[config.mk]
export PLATFORM = asap7
export DESIGN_NAME = irq_ctrl_n
export DESIGN_NICKNAME = d
export VERILOG_FILES = /design/src/rtl/irq_ctrl_n.sv
export SDC_FILE = /design/constraint.sdc
export NUM_CORES = 1
export LEC_CHECK = 0
export BUFFER_PORTS_ARGS = -buffer_cell BUFx2_ASAP7_75t_R
export CELL_PAD_IN_SITES_DETAIL_PLACEMENT = 0
export CELL_PAD_IN_SITES_GLOBAL_PLACEMENT = 1
export CORE_MARGIN = 1.5
export CORE_UTILIZATION = 41
export CORNER = BC
export DETAILED_ROUTE_END_ITERATION = 8
export GPL_TIMING_DRIVEN = 0
export HOLD_SLACK_MARGIN = 6.0
export PLACE_DENSITY_LB_ADDON = 0.1
export SYNTH_ARGS = -nofsm -noshare
export SYNTH_HDL_FRONTEND = slang
export SYNTH_SLANG_ARGS = --single-unit
[constraint.sdc]
# times in ps, capacitances in fF
create_clock -name clk_i -period 378 [get_ports clk_i]
set_clock_uncertainty 5 [all_clocks]
set_input_delay 37.8 -clock clk_i [delete_from_list [all_inputs] [get_ports clk_i]]
set_output_delay 37.8 -clock clk_i [all_outputs]
set_load 2 [all_outputs]
[src/rtl/irq_ctrl_n.sv]
// -----------------------------------------------------------------------------
// irq_ctrl_n -- external/device interrupt controller on the AVR 6-bit I/O bus.
//
// Register map (relative to BASE_ADR):
//   +0  MSK   pin interrupt enables          [PIN_IRQS-1:0]
//   +1  FLG   sticky pin flags (write-1-to-clear; level pins read ~pin)
//   +2  MODE  2-bit sense mode per pin       [2*PIN_IRQS-1:0]
//   +3  DMSK  device line enables            [DEV_IRQS-1:0]
//             (present only when IRQ_CTRL_DEV_MASK_EN is defined)
//
// Sense modes: 00 low level, 01 any change, 10 falling, 11 rising.
// Pins pass through a two-flop synchroniser and a previous-sample stage.
// Edge detection compares the last two synchronised samples. A short
// warm-up counter after reset keeps the first 0->1 transition of the
// synchronisers from being taken as a real edge.
//
// Optional feature macro: IRQ_CTRL_DEV_MASK_EN (device mask register).
// -----------------------------------------------------------------------------
module irq_ctrl_n #(
    parameter int         PIN_IRQS = 2,       // 1..4
    parameter int         DEV_IRQS = 3,       // 1..8
    parameter logic [5:0] BASE_ADR = 6'h38
) (
    input  logic                         clk_i,
    input  logic                         rst_i,       // async, active low
    input  logic                         ena_i,
    input  logic [5:0]                   adr_i,
    input  logic [7:0]                   data_i,
    output logic [7:0]                   data_o,
    input  logic                         re_i,
    input  logic                         we_i,
    output logic                         selected_o,
    input  logic [PIN_IRQS-1:0]          pin_irq_i,
    input  logic [DEV_IRQS-1:0]          dev_irq_i,
    input  logic [PIN_IRQS-1:0]          irq_ack_i,
    output logic [PIN_IRQS+DEV_IRQS-1:0] ext_irq_o
);

    // -------------------------------------------------------------------------
    // Address map and sense-mode encoding
    // -------------------------------------------------------------------------
    localparam logic [5:0] MSK_ADR  = BASE_ADR;
    localparam logic [5:0] FLG_ADR  = BASE_ADR + 6'd1;
    localparam logic [5:0] MODE_ADR = BASE_ADR + 6'd2;
`ifdef IRQ_CTRL_DEV_MASK_EN
    localparam logic [5:0] DMSK_ADR = BASE_ADR + 6'd3;
`endif

    typedef enum logic [1:0] {
        SENSE_LOW  = 2'b00,
        SENSE_ANY  = 2'b01,
        SENSE_FALL = 2'b10,
        SENSE_RISE = 2'b11
    } sense_e;

    // -------------------------------------------------------------------------
    // State
    // -------------------------------------------------------------------------
    logic [PIN_IRQS-1:0]   pin_s1;
    logic [PIN_IRQS-1:0]   pin_s2;
    logic [PIN_IRQS-1:0]   pin_prev;
    logic [1:0]            warm_cnt;

    logic [PIN_IRQS-1:0]   msk_q;
    logic [PIN_IRQS-1:0]   flg_q;
    logic [2*PIN_IRQS-1:0] mode_q;
    logic [DEV_IRQS-1:0]   dmsk;

    // -------------------------------------------------------------------------
    // Bus decode
    // -------------------------------------------------------------------------
    logic wr_en;
    logic msk_hit;
    logic flg_hit;
    logic mode_hit;
    logic dmsk_hit;
    logic any_hit;

    assign wr_en    = we_i & ena_i;
    assign msk_hit  = (adr_i == MSK_ADR);
    assign flg_hit  = (adr_i == FLG_ADR);
    assign mode_hit = (adr_i == MODE_ADR);
`ifdef IRQ_CTRL_DEV_MASK_EN
    assign dmsk_hit = (adr_i == DMSK_ADR);
`else
    assign dmsk_hit = 1'b0;
`endif
    assign any_hit  = msk_hit | flg_hit | mode_hit | dmsk_hit;

    // Write data above the implemented register widths is intentionally dropped.
    logic data_unused;
    assign data_unused = &{1'b0, data_i};

    // -------------------------------------------------------------------------
    // Pin synchroniser and edge history; free-running, independent of ena_i
    // -------------------------------------------------------------------------
    always_ff @(posedge clk_i or negedge rst_i) begin
        if (!rst_i) begin
            pin_s1   <= '0;
            pin_s2   <= '0;
            pin_prev <= '0;
        end else begin
            // NOTE: non-blocking assignments make the three stages shift by
            // exactly one flop per clock regardless of statement order.
            pin_s1   <= pin_irq_i;
            pin_s2   <= pin_s1;
            pin_prev <= pin_s2;
        end
    end

    // Warm-up counter: saturates at 3, edge flags are blocked until then
    always_ff @(posedge clk_i or negedge rst_i) begin
        if (!rst_i) begin
            warm_cnt <= 2'd0;
        end else if (warm_cnt != 2'd3) begin
            warm_cnt <= warm_cnt + 2'd1;
        end
    end

    logic warm_done;
    assign warm_done = (warm_cnt == 2'd3);

    // -------------------------------------------------------------------------
    // Per-pin sense logic: flag next-state, readable flag view, pin request
    // -------------------------------------------------------------------------
    logic [PIN_IRQS-1:0] level_mode;
    logic [PIN_IRQS-1:0] edge_hit;
    logic [PIN_IRQS-1:0] flg_set;
    logic [PIN_IRQS-1:0] flg_clr;
    logic [PIN_IRQS-1:0] flg_next;
    logic [PIN_IRQS-1:0] flg_view;
    logic [PIN_IRQS-1:0] pin_req;

    // Decode sense mode per pin and form flag update (set beats clear)
    always_comb begin
        // NOTE: every output of this block gets a default first, so no path
        // through the loop or case can leave a value held (no latch).
        level_mode = '0;
        edge_hit   = '0;
        flg_set    = '0;
        flg_clr    = irq_ack_i | ((wr_en && flg_hit) ? data_i[PIN_IRQS-1:0] : '0);
        flg_next   = '0;
        flg_view   = '0;
        pin_req    = '0;
        for (int i = 0; i < PIN_IRQS; i++) begin
            case (sense_e'(mode_q[2*i +: 2]))
                SENSE_LOW:  level_mode[i] = 1'b1;
                SENSE_ANY:  edge_hit[i]   = pin_s2[i] ^ pin_prev[i];
                SENSE_FALL: edge_hit[i]   = pin_prev[i] & ~pin_s2[i];
                SENSE_RISE: edge_hit[i]   = ~pin_prev[i] & pin_s2[i];
                default:    edge_hit[i]   = 1'b0;
            endcase

            flg_set[i] = edge_hit[i] & warm_done;

            if (level_mode[i]) begin
                // Level pins keep no sticky state; the live pin is the request.
                flg_next[i] = 1'b0;
                flg_view[i] = ~pin_s2[i];
            end else begin
                flg_next[i] = flg_set[i] | (flg_q[i] & ~flg_clr[i]);
                flg_view[i] = flg_q[i];
            end

            pin_req[i] = msk_q[i] & flg_view[i];
        end
    end

    // -------------------------------------------------------------------------
    // Control registers: MSK, MODE, FLG
    // -------------------------------------------------------------------------
    // Bus writes to MSK/MODE and per-clock flag update
    always_ff @(posedge clk_i or negedge rst_i) begin
        if (!rst_i) begin
            // NOTE: every control register has a defined reset value; there is
            // no storage array here that could be left unreset.
            msk_q  <= '0;
            mode_q <= '0;
            flg_q  <= '0;
        end else begin
            if (wr_en && msk_hit) begin
                msk_q <= data_i[PIN_IRQS-1:0];
            end
            if (wr_en && mode_hit) begin
                mode_q <= data_i[2*PIN_IRQS-1:0];
            end
            flg_q <= flg_next;
        end
    end

`ifdef IRQ_CTRL_DEV_MASK_EN
    // Device mask register, resets to all lines enabled
    always_ff @(posedge clk_i or negedge rst_i) begin
        if (!rst_i) begin
            dmsk <= '1;
        end else if (wr_en && dmsk_hit) begin
            dmsk <= data_i[DEV_IRQS-1:0];
        end
    end
`else
    assign dmsk = '1;
`endif

    // -------------------------------------------------------------------------
    // Read mux and bus outputs
    // -------------------------------------------------------------------------
    logic [7:0] rd_data;

    // Select the addressed register, zero-extended to the bus width
    always_comb begin
        rd_data = 8'h00;
        case (adr_i)
            MSK_ADR:  rd_data = 8'(msk_q);
            FLG_ADR:  rd_data = 8'(flg_view);
            MODE_ADR: rd_data = 8'(mode_q);
`ifdef IRQ_CTRL_DEV_MASK_EN
            DMSK_ADR: rd_data = 8'(dmsk);
`endif
            default:  rd_data = 8'h00;
        endcase
    end

    // Outputs are forced low for the whole time reset is held, which covers
    // the level-mode pins whose reset-state synchronisers read as "low".
    assign data_o     = (rst_i && re_i && any_hit) ? rd_data : 8'h00;
    assign selected_o = rst_i & (re_i | we_i) & any_hit;
    assign ext_irq_o  = rst_i ? {dev_irq_i & dmsk, pin_req} : '0;

endmodule

# After elaboration in Yosys (flattened, before gate mapping)

Index checks and enable logic that the tools add are counted.
W data, S select, Z words.

Register bits: 16
Output and inout bits: 14
Bits of input ports: 26
Logic and storage cells: 65

Reductions and logical operators: 7
Add/sub/neg operators: 1
Eq/ne operators: 11
Mux-type cells: 12
Bitwise gates (word level): 27

Operators with widths:

| kind                  | count |
|---|---|
| $eq A6 B6 Y1 const B  | 3 |
| $and A1 B1 Y1         | 13 |
| $pmux W4 S3           | 1 |
| $eq A2 B2 Y1 const B  | 5 |
| $mux W1               | 6 |
| $not A1 Y1            | 6 |
| $pmux W1 S3           | 2 |
| $logic_and A1 B1 Y1   | 5 |
| $mux W5               | 1 |
| $or A1 B1 Y1          | 5 |
| $eq A2 B1 Y1 const B  | 2 |
| $logic_not A2 Y1      | 2 |
| $mux W4               | 1 |
| $add A2 B1 Y2 const B | 1 |
| $mux W2               | 1 |
| $ne A2 B2 Y1 const B  | 1 |
| $or A2 B2 Y2          | 1 |
| $xor A1 B1 Y1         | 2 |

# Depth between registers and ports, before layout

Gate-level depths: netlist of run 1.

Depth after elaboration: 8
Mapped depth: 5
Depth with buffers taken out: 4

# Worst setup path after synthesis of run 1

No wires, ideal clock.

Kind: register -> output
Start point: reg mode_q[0]
End point: out data_o[0]
Path slack: 210.6 ps
Arrival time: 124.6 ps
Stages on the path, launching flop included: 5
Required time: 335.2 ps
Cell sequence: DFFASRHQNx1 -> NAND2x1 -> NAND2x1 -> OA211x2 -> OA21x2

Longest elaborated chain between the ends: 5

RTL lines:

| what                   | line | source |
|---|---|---|
| from (decl)            | 66   | `logic [2*PIN_IRQS-1:0] mode_q;` |
| from (signal assigned) | 185  | `mode_q <= data_i[2*PIN_IRQS-1:0];` |
| $logic_not A2 Y1       | 146  | `case (sense_e'(mode_q[2*i +: 2]))` |
| $mux W1                | 146  |  |
| $mux W1                | 156  | `if (level_mode[i]) begin` |
| $pmux W4 S3 *          | 212  | `case (adr_i)` |
| $mux W4 *              | 225  | `assign data_o = (rst_i && re_i && any_hit) ? rd_data : 8'h00;` |
| to (decl)              | 29   | `output logic [7:0] data_o,` |

Mark *: on every way between the ends. The rest lies on a longest branch, timed or not.

# Worst setup path in the final report of run 1

Ends and elaborated chain as after synthesis.

==> results of run 1 <==
## worst min-delay path by stage
| stage | from | to | slack (ps) |
|---|---|---|---|
| global placement | pin_s1[0] | pin_s2[0] | 26 |
| CTS | rst_i | msk_q[1] | 6 |
| finish | pin_irq_i[0] | pin_s1[0] | 10 |
| global route | pin_irq_i[1] | pin_s1[1] | 9 |
| detailed placement | pin_s1[0] | pin_s2[0] | 27 |
| floorplan | rst_i | flg_q[0] | 16 |
## final cells by class
type                       instances  area [µm²]
tap                               42        1.22
fill                             200        14.4
inverter                          17       0.744
buffer                             6       0.510
timing repair buffer              33        2.41
clock buffer                       3       0.219
tie                               20       0.875
sequential                        16        6.07
multi-input combinational         65        6.60
## cells in the mapped netlist (all sizes together)
master and n:
AND2 6, DFFASRHQN 16, AND5 3, OA211 3
OR3 4, OR5 1, OA21 7, OAI21 2
OAI22 2, AND4 6, TIELO 1, TIEHI 1
AO21 4, BUF 6, OR2 4, NAND2 15
OR4 4, INV 17, AND3 4
## critical path: stages, from the launching register on
cell and delay, ps:
DFFASRHQNx1 57, NAND2x1 23, NAND2x1 10, OA211x2 27, OA21x2 16, BUFx2 15
## report_power, final
group          switching (mW)  total [mW]  internal [mW]
sequential            0.00456      0.0588         0.0542
combinational          0.0196      0.0392         0.0197
clock                  0.0183      0.0291         0.0108
total                  0.0424       0.127         0.0847
## state kept, by name (all words and copies together), names as in the netlist
signal and flops:
pin_s1 2, pin_s2 2, mode_q 4, flg_q 2
msk_q 2, pin_prev 2, warm_cnt 2
## per-stage QoR
stage | cells | power (mW) | utilization | setup slack [ps] | hold slack (ps)
2_1_floorplan | 124 | 0.0871 | - | 211 | 15.9
3_3_place_gp | 196 | 0.0986 | 0.551 | 175 | 26.2
5_1_grt | 202 | 0.133 | 0.564 | 149 | 8.50
4_1_cts | 201 | 0.128 | 0.562 | 155 | 6.03
3_5_place_dp | 196 | 0.0990 | 0.551 | 175 | 26.6
6_report | 202 | 0.127 | 0.564 | 156 | 10.2
## logic make-up (layout without fill, tap and decap cells)
kind of cell | after synthesis | after routing | share of synthesized area
AND/OR/NAND/NOR | 47 | 47 | 0.333
buffers and inverters | 23 | 59 | 0.0895
AO/OA/AOI/OAI | 18 | 18 | 0.138
flip-flops | 16 | 16 | 0.433
other | 2 | 20 | 0.00624
## layer usage
layer,vias to the layer above,part of all wire
M1,444,-
M2,548,0.37
M3,64,0.45
M4,20,0.095
M5,0,0.081
M6,0,0
M7,-,0
==> impl_metrics.env, run 1 <==
export IMPL_busiest_layer="M2"
export IMPL_synth_seq_area_share=0.433
export IMPL_postCtsSetupBuffers=0
export IMPL_hold_depth=2
export IMPL_yosysWarnings=1
export IMPL_use_m4=0.0174
export IMPL_die_area_um2=78.2
export IMPL_routedWlPerCell_um=1.40
export IMPL_numPortBuffers=30
export IMPL_wl_m2_um=105
export IMPL_wl_m4_um=27
export IMPL_ff2ff_path_depth=4
export IMPL_insertion_delay_ps=31
export IMPL_crit_fanout=5
export IMPL_ios=40
export IMPL_wl_m3_um=126
export IMPL_die_h_um=8.85
export IMPL_r2r_end="flg_q[0]"
export IMPL_totalNegativeSetupSlack_ps=0
export IMPL_start_kind="register"
export IMPL_cts_sinks=16
export IMPL_tightestPinTransition_ps=52.5
export IMPL_final_common_cell="BUFx2"
export IMPL_cts_root_buf="BUFx2"
export IMPL_die_w_um=8.85
export IMPL_cts_tree="built"
export IMPL_relSlewSlack=0.836
export IMPL_antenna_cells=0
export IMPL_fin_crit_sh=0.588
export IMPL_clk_pin_slew_worst_paths_ps=19
export IMPL_m3_usage=0.0880
export IMPL_row_count=21
export IMPL_worstSetupPathType="register to output pin"
export IMPL_fmaxAchievable_mhz=4500
export IMPL_initial_core_util=0.424
export IMPL_drt_first_pass_iters=3
export IMPL_wl_um=283
export IMPL_avgSynthCellArea_um2=0.132
export IMPL_postPlaceCellArea_um2=18.2
export IMPL_cp_end_kind="output pin"
export IMPL_grtUsageTotal=0.0445
export IMPL_cp_endpoint="data_o[0]"
export IMPL_cts_hold_buf=2
export IMPL_place_gp_congestion=0.480
export IMPL_drtAntennaViolNets=0
export IMPL_required_ps=335
export IMPL_synth_top_cell_area_share=0.433
export IMPL_htreeDepth=1
export IMPL_layout_common_cells="BUFx2 (41), INVx1 (17), DFFASRHQNx1 (16), TIEHIx1 (16), NAND2x1 (15)"
export IMPL_core_um2=33.1
export IMPL_leakage_nw=9.62
export IMPL_holdCritPathClass="input port to register"
export IMPL_cts_resized=0
export IMPL_maxSlewViolCount=0
export IMPL_status="completed"
export IMPL_ys_ff_latch=16
export IMPL_grt_max_degree=18
export IMPL_syn_inst=106
export IMPL_power_density_nw_per_um2=6820
export IMPL_cts_max_path_buffers=2
export IMPL_cts_made_buffers=3
export IMPL_synthTopCellsByArea="DFFASRHQNx1 (43%), NAND2x1 (9.4%), INVx1 (5.3%)"
export IMPL_rsz0062_at_grt="no"
export IMPL_maxCapViolCount=0
export IMPL_netlist_area_um2=14.0
export IMPL_finalHoldViolCount=0
export IMPL_drive_above_1_share=0.419
export IMPL_dp_hpwl_um=245
export IMPL_drc=0
export IMPL_period_needed_ps=222
export IMPL_vias_per_cell=5.33
export IMPL_grt_pass1_wl_um=449
export IMPL_cp_startpoint="mode_q[0]"
export IMPL_drt_initial_drc_count=15
export IMPL_grt_overflow=0
export IMPL_grt_pass1_vias=1073
export IMPL_area_growth_pct=33.1
export IMPL_peakVddDrop_mv=2.71
export IMPL_r2r_setup_slack_ps=230
export IMPL_crit_arrival_ps=179
export IMPL_yosysUniqueCellTypes=23
export IMPL_regToRegStartpoint="mode_q[0]"
export IMPL_grtUsagem2=0.0900
export IMPL_setup_viol=0
export IMPL_finish_instance_area_um2=18.6
export IMPL_final_nets=188
export IMPL_yosysTopAreaCell="DFFASRHQNx1"
export IMPL_vias=1076
Note: power is estimated with default switching activity, not from simulation.
==> run 2, diff against run 1 <==
--- a/config.mk
+++ b/config.mk
@@ -5,11 +5,12 @@
 export SDC_FILE = /design/constraint.sdc
 export NUM_CORES = 1
 export LEC_CHECK = 0
+export ABC_AREA = 1
 export BUFFER_PORTS_ARGS = -buffer_cell BUFx2_ASAP7_75t_R
 export CELL_PAD_IN_SITES_DETAIL_PLACEMENT = 0
 export CELL_PAD_IN_SITES_GLOBAL_PLACEMENT = 1
 export CORE_MARGIN = 1.5
-export CORE_UTILIZATION = 41
+export CORE_UTILIZATION = 35
 export CORNER = BC
 export DETAILED_ROUTE_END_ITERATION = 8
 export GPL_TIMING_DRIVEN = 0
==> constraint.sdc (replaced) <==
# times in ps, capacitances in fF
create_clock -name clk_i -period 190 [get_ports clk_i]
set_clock_uncertainty 5 [all_clocks]
set_input_delay 19 -clock clk_i [delete_from_list [all_inputs] [get_ports clk_i]]
set_output_delay 19 -clock clk_i [all_outputs]
set_load 2 [all_outputs]
==> run 2 against run 1 <==
Against the previous run:
- first-iteration DRC count shrank 87%
- flip-flop and latch count is the same
- register-to-register slack lost 170 ps
- synthesized area grew 6.4%
- critical path depth grew 2
- routed wire length grew 8.8%
- core utilization shrank 2.5 points
- count of clock-buffer cells in the layout grew 1
- via count grew 9.0%
- sequential share of layout area shrank 4.5 points
- sequential power grew 94%
- critical endpoint unchanged
- largest power group unchanged
==> impl_metrics.env, run 2 <==
export IMPL_ff2ff_path_depth=5
export IMPL_die_h_um=9.52
export IMPL_power_frac_comb=0.289
export IMPL_power_density_nw_per_um2=13100
export IMPL_min_delay_start="data_i[1]"
export IMPL_grt_max_degree=17
export IMPL_worstSetupPathType="register to output pin"
export IMPL_wl_um=308
export IMPL_place_gp_congestion=0.487
export IMPL_maxSlewViolCount=0
export IMPL_final_nets=219
export IMPL_clk_pin_slew_worst_paths_ps=22
export IMPL_synth_compound_area_frac=0.170
export IMPL_initial_core_util=0.370
export IMPL_cts_sinks=16
export IMPL_drt_initial_drc_count=2
export IMPL_required_ps=166
export IMPL_cts_root_buf="BUFx2"
export IMPL_synth_common_cells="INVx1 (19), DFFASRHQNx1 (16), NOR2x1 (14)"
export IMPL_area_growth_pct=45.5
export IMPL_yosysWarnings=1
export IMPL_grt_overflow=0
export IMPL_p_sw_frac=0.324
export IMPL_synth_seq_area_share=0.407
export IMPL_yosysTopAreaCell="DFFASRHQNx1"
export IMPL_relSlewSlack=0.830
export IMPL_fmaxAchievable_mhz=5300
export IMPL_hold_ws_ps=8.24
export IMPL_grt_pass1_wl_um=511
export IMPL_drc=0
export IMPL_drtAntennaViolNets=0
export IMPL_finalHoldViolCount=0
export IMPL_cp_startpoint="mode_q[0]"
export IMPL_core_um2=40.2
export IMPL_p_clk_frac=0.308
export IMPL_die_w_um=9.52
export IMPL_numPortBuffers=31
export IMPL_synth_flop_cell="DFFASRHQNx1"
export IMPL_grt_pass1_vias=1195
export IMPL_grtUsageTotal=0.0450
export IMPL_drive_above_1_share=0.438
export IMPL_syn_inst=114
export IMPL_synthAdderAreaFrac=0
export IMPL_dp_hpwl_um=251
export IMPL_intPower_mw=0.192
export IMPL_peakVddDrop_mv=3.58
export IMPL_regMostFlops="mode_q"
export IMPL_avgSynthCellArea_um2=0.131
export IMPL_row_count=23
export IMPL_cts_made_buffers=3
export IMPL_crit_fanout=3
export IMPL_drt_first_pass_iters=2
export IMPL_switching_power_mw=0.0917
export IMPL_start_kind="register"
export IMPL_largest_register_ffs=4
export IMPL_seqPwrFrac=0.403
export IMPL_routedWlPerCell_um=1.29
export IMPL_netlist_area_um2=14.9
export IMPL_cts_max_path_buffers=2
export IMPL_finish_instance_area_um2=21.7
export IMPL_die_area_um2=90.7
export IMPL_cts_tree="built"
export IMPL_antenna_cells=0
export IMPL_status="completed"
export IMPL_htreeDepth=1
export IMPL_regToRegStartpoint="mode_q[2]"
export IMPL_cp_end_kind="output pin"
export IMPL_synth_top_cell_area_share=0.407
export IMPL_layout_common_cells="BUFx2 (51), INVx1 (19), DFFASRHQNx1 (16), TIEHIx1 (16), NOR2x1 (14)"
export IMPL_yosys_area_share_simple=0.338
export IMPL_vias_per_cell=4.93
export IMPL_synthXorXnorAreaFrac=0
export IMPL_ys_ff_latch=16
export IMPL_fin_util=0.539
export IMPL_crit_arrival_ps=165
export IMPL_holdCritPathClass="input port to register"
export IMPL_synthTopCellsByArea="DFFASRHQNx1 (41%), AOI21x1 (9.4%), NOR2x1 (8.2%)"
export IMPL_fin_crit_sh=0.994
export IMPL_postPlaceCellArea_um2=19.3
export IMPL_synth_comb_area_leader="simple AND/OR/NAND/NOR gates"
export IMPL_period_needed_ps=189
export IMPL_vias=1173
export IMPL_setup_viol=0
export IMPL_ios=40
export IMPL_rsz0062_at_grt="yes"
export IMPL_insertion_delay_ps=33
export IMPL_maxCapViolCount=0
export IMPL_yosysUniqueCellTypes=21
export IMPL_synth_most_common_cell="INVx1"
export IMPL_tightestPinTransition_ps=54.5
export IMPL_hold_depth=4
export IMPL_ys_async_sr_fraction=1.00
export IMPL_finalPower_mw=0.283
export IMPL_leakage_nw=11.4
export IMPL_final_common_cell="BUFx2"
==> run 2: cell types whose count changed in the layout (fill, tap and decap cells not counted), sizes merged, moves of 4 or more <==
cell   delta
AND3      +4
AND4      -6
AO21      -4
AOI21    +12
BUF      +22
NOR2     +16
OA21      -5
OAI21     +4
OR3       -4
OR4       -4
==> run 2: cell families (layout without fill, tap and decap cells) <==
family | Yosys count | count (layout)
buffers and inverters | 24 | 84
DFF | 16 | 16
AOI/OAI and AO/OA | 22 | 22
other | 2 | 20
and+or+nand+nor | 50 | 50
==> run 2: metrics by stage <==
step           cells  setup TNS, ps  setup WS [ps]
6_report         238              0           1.18
3_5_place_dp     209              0           28.4
4_1_cts          237              0         0.0351
5_1_grt          238          -9.67          -7.33
3_3_place_gp     209              0           30.0
2_1_floorplan    132              0           49.8
==> run 2: critical path: stages (launching register included) <==
cell	delay [ps]
DFFASRHQNx1	49
BUFx3	18
AOI21x1	10
AOI21x1	12
NOR2x1	11
NOR2x1	9
AOI21x1	9
BUFx3	15
==> run 2: what timing repair did <==
action | in CTS | in global routing
pin swaps | 3 | 2
hold endpoints to repair | 24 | 0
resized for setup | 1 | 2
setup endpoints to repair | 4 | 3
setup buffers | 8 | 1
hold buffers | 16 | 0
==> run 2: area by class of cell <==
class | count | area [µm²]
fill | 243 | 18.6
multi-input combinational | 72 | 7.57
sequential | 16 | 6.07
timing repair buffer | 56 | 4.26
tap | 46 | 1.34
inverter | 20 | 0.889
tie | 20 | 0.875
clock buffer | 4 | 0.394
buffer | 4 | 0.292
==> run 2: power groups by stage <==
stage | sequential [mW] | clock [mW] | combinational [mW]
global placement | 0.119 | 0 | 0.0643
finish | 0.114 | 0.0872 | 0.0820
detailed placement | 0.119 | 0 | 0.0649
floorplan | 0.118 | 0 | 0.0449
CTS | 0.114 | 0.0883 | 0.0819
global route | 0.115 | 0.0915 | 0.0866
==> run 2: final timing paths <==
kind / to / slack (ps)
hold reg to reg: pin_s2[1] / 26
hold / removal: mode_q[1] / 8
min in group asynchronous: pin_prev[1] / 18
max in group asynchronous: msk_q[1] / 146
setup reg to reg: flg_q[1] / 56
setup / recovery: data_o[0] / 1
==> run 2: routing by layer <==
layer / vias to the layer above / GRT usage / wire (µm)
M5: 0 / 0.0208 / 22
M7: - / 0 / 0
M1: 486 / - / -
M6: 0 / 0 / 0
M4: 20 / 0.0224 / 29
M3: 55 / 0.0914 / 149
M2: 612 / 0.0852 / 107
==> run 3, diff against run 2 <==
--- a/config.mk
+++ b/config.mk
@@ -16,6 +16,7 @@
 export GPL_TIMING_DRIVEN = 0
 export HOLD_SLACK_MARGIN = 6.0
 export PLACE_DENSITY_LB_ADDON = 0.1
+export RECOVER_POWER = 100
 export SYNTH_ARGS = -nofsm -noshare
 export SYNTH_HDL_FRONTEND = slang
 export SYNTH_SLANG_ARGS = --single-unit
==> run 3 against run 2 <==
Against the previous run:
- die area did not move
- highest routed layer unchanged
- non-clock buffer count did not move
- sequential power barely moved
- via count fell by 0.51%
- global-route usage did not move
- hold slack barely moved
- first-iteration DRC count did not move
- maximum frequency did not move
- flip-flop and latch count did not move
- total power fell by 0.19%
- critical path type unchanged
- critical endpoint unchanged
==> impl_metrics.env, run 3 (same netlist as run 2, synthesis figures left out) <==
export IMPL_crit_path_top_delay_cell="DFFASRHQNx1"
export IMPL_wl_m2_um=107
export IMPL_cts_made_buffers=3
export IMPL_fin_crit_sh=0.994
export IMPL_m3_usage=0.0914
export IMPL_area_growth_pct=44.9
export IMPL_setup_viol=0
export IMPL_fin_util=0.537
export IMPL_final_common_cell="BUFx2"
export IMPL_antenna_cells=0
export IMPL_finalNonFillerCells=238
export IMPL_drive_above_1_share=0.432
export IMPL_crit_fanout=3
export IMPL_drt_first_pass_iters=2
export IMPL_relSlewSlack=0.795
export IMPL_cp_common_cell="AOI21x1"
export IMPL_htreeDepth=1
export IMPL_vias=1167
export IMPL_layout_common_cells="BUFx2 (53), INVx1 (19), DFFASRHQNx1 (16), TIEHIx1 (16), NOR2x1 (14)"
export IMPL_start_kind="register"
export IMPL_dp_cells=209
export IMPL_wl_um=308
export IMPL_path_cells="BUFx3 -> AOI21x1 -> AOI21x1 -> NOR2x1 -> NOR2x1 -> AOI21x1 -> BUFx3"
export IMPL_largest_register_ffs=4
export IMPL_die_area_um2=90.7
export IMPL_regToRegStartpoint="mode_q[2]"
export IMPL_cts_max_path_buffers=2
export IMPL_grtUsageTotal=0.0450
export IMPL_dp_slack_ps=28.4
export IMPL_cts_sinks=16
export IMPL_grtUsagem2=0.0852
export IMPL_maxSlewViolCount=0
export IMPL_dp_hpwl_um=251
export IMPL_drc=0
export IMPL_final_nets=219
export IMPL_busiest_layer="M3"
export IMPL_setup_slack_ps=1.18
export IMPL_clk_pin_slew_worst_paths_ps=22
export IMPL_n_fill_cell=246
export IMPL_routedWlPerCell_um=1.29
export IMPL_die_h_um=9.52
export IMPL_fmaxAchievable_mhz=5300
export IMPL_worstSetupPathType="register to output pin"
export IMPL_peakVddDrop_mv=3.56
export IMPL_cp_end_kind="output pin"
export IMPL_use_m4=0.0224
export IMPL_cp_endpoint="data_o[0]"
export IMPL_drt_initial_drc_count=2
export IMPL_grt_max_degree=17
export IMPL_ff2ff_path_depth=5
export IMPL_leakage_nw=11.3
export IMPL_tightestPinTransition_ps=65.7
export IMPL_rsz0062_at_grt="yes"
export IMPL_hold_ws_ps=8.25
export IMPL_ios=40
export IMPL_cp_startpoint="mode_q[0]"
export IMPL_crit_arrival_ps=165
export IMPL_die_w_um=9.52
export IMPL_finalHoldViolCount=0
export IMPL_cts_tree="built"
export IMPL_grt_pass1_wl_um=511
export IMPL_wl_m3_um=150
export IMPL_initial_core_util=0.370
export IMPL_status="completed"
export IMPL_grt_overflow=0
export IMPL_insertion_delay_ps=33
export IMPL_holdCritPathClass="input port to register"
export IMPL_drtAntennaViolNets=0
export IMPL_regMostFlops="mode_q"
export IMPL_vias_per_cell=4.90
export IMPL_core_um2=40.2
export IMPL_numPortBuffers=31
export IMPL_period_needed_ps=189
export IMPL_maxCapViolCount=0
export IMPL_r2r_end="flg_q[1]"
export IMPL_hold_depth=4
export IMPL_r2r_setup_slack_ps=54
export IMPL_cts_root_buf="BUFx2"
export IMPL_cp_slowest_stage_delay_ps=49
export IMPL_place_gp_congestion=0.487
export IMPL_wl_m4_um=29
export IMPL_required_ps=166
export IMPL_row_count=23
export IMPL_power_density_nw_per_um2=13100
export IMPL_grt_pass1_vias=1195
[run 3: cell count changes in the layout (fill, tap and decap cells not counted)]
cell | previous run | this run
NAND2x1 | 10 | 11
BUFx3 | 12 | 10
NAND2x2 | 3 | 2
BUFx2 | 51 | 53
[run 3: area by class of cell]
type,instances,area [µm²],share of cell area
buffer,4,0.292,0.0135
multi-input combinational,72,7.51,0.348
tie,20,0.875,0.0405
sequential,16,6.07,0.281
timing repair buffer,56,4.23,0.196
clock buffer,4,0.394,0.0182
tap,46,1.34,0.0621
inverter,20,0.889,0.0412
[run 3: stage by stage]
step	total power [mW]	cell area, µm²	setup TNS, ps
floorplan	0.163	15.7	0
global placement	0.183	19.3	0
detailed placement	0.184	19.3	0
CTS	0.284	21.6	0
global route	0.292	21.6	-9.10
finish	0.283	21.6	0
[run 3: repair_timing]
| item | in CTS | in global routing |
|---|---|---|
| setup buffers | 8 | 1 |
| resized for setup | 1 | 2 |
| endpoints found under the setup margin | 4 | 3 |
| pin swaps | 3 | 2 |
| hold endpoints to repair | 24 | 0 |
| hold buffers | 16 | 0 |
[run 3: worst min-delay path by stage]
stage	slack (ps)	endpoint	startpoint
after floorplan	-3	flg_q[0]	rst_i
after global placement	15	pin_s1[0]	pin_irq_i[0]
after detailed placement	15	pin_s1[0]	pin_irq_i[0]
after CTS	8	mode_q[1]	data_i[1]
after global routing	8	mode_q[1]	data_i[1]
final	8	mode_q[1]	data_i[1]
[run 3: report_power, final]
group          internal (mW)  total (mW)  leakage, nW  switching (mW)
Clock                 0.0450      0.0875        0.283          0.0425
Combinational         0.0389      0.0813         9.14          0.0423
Sequential             0.107       0.114         1.87         0.00686
[run 3: routing by layer]
layer	up-vias	share of wire
M2	604	0.35
M5	0	0.068
M7	-	0
M1	486	-
M6	0	0
M4	20	0.094
M3	57	0.49
[run 3: worst max-delay path, delay by kind of cell (launching register included)]
family | cells | cell delay (ps)
DFF | 1 | 49
AOI/OAI and AO/OA | 3 | 30
buffers and inverters | 2 | 33
and+or+nand+nor | 2 | 20
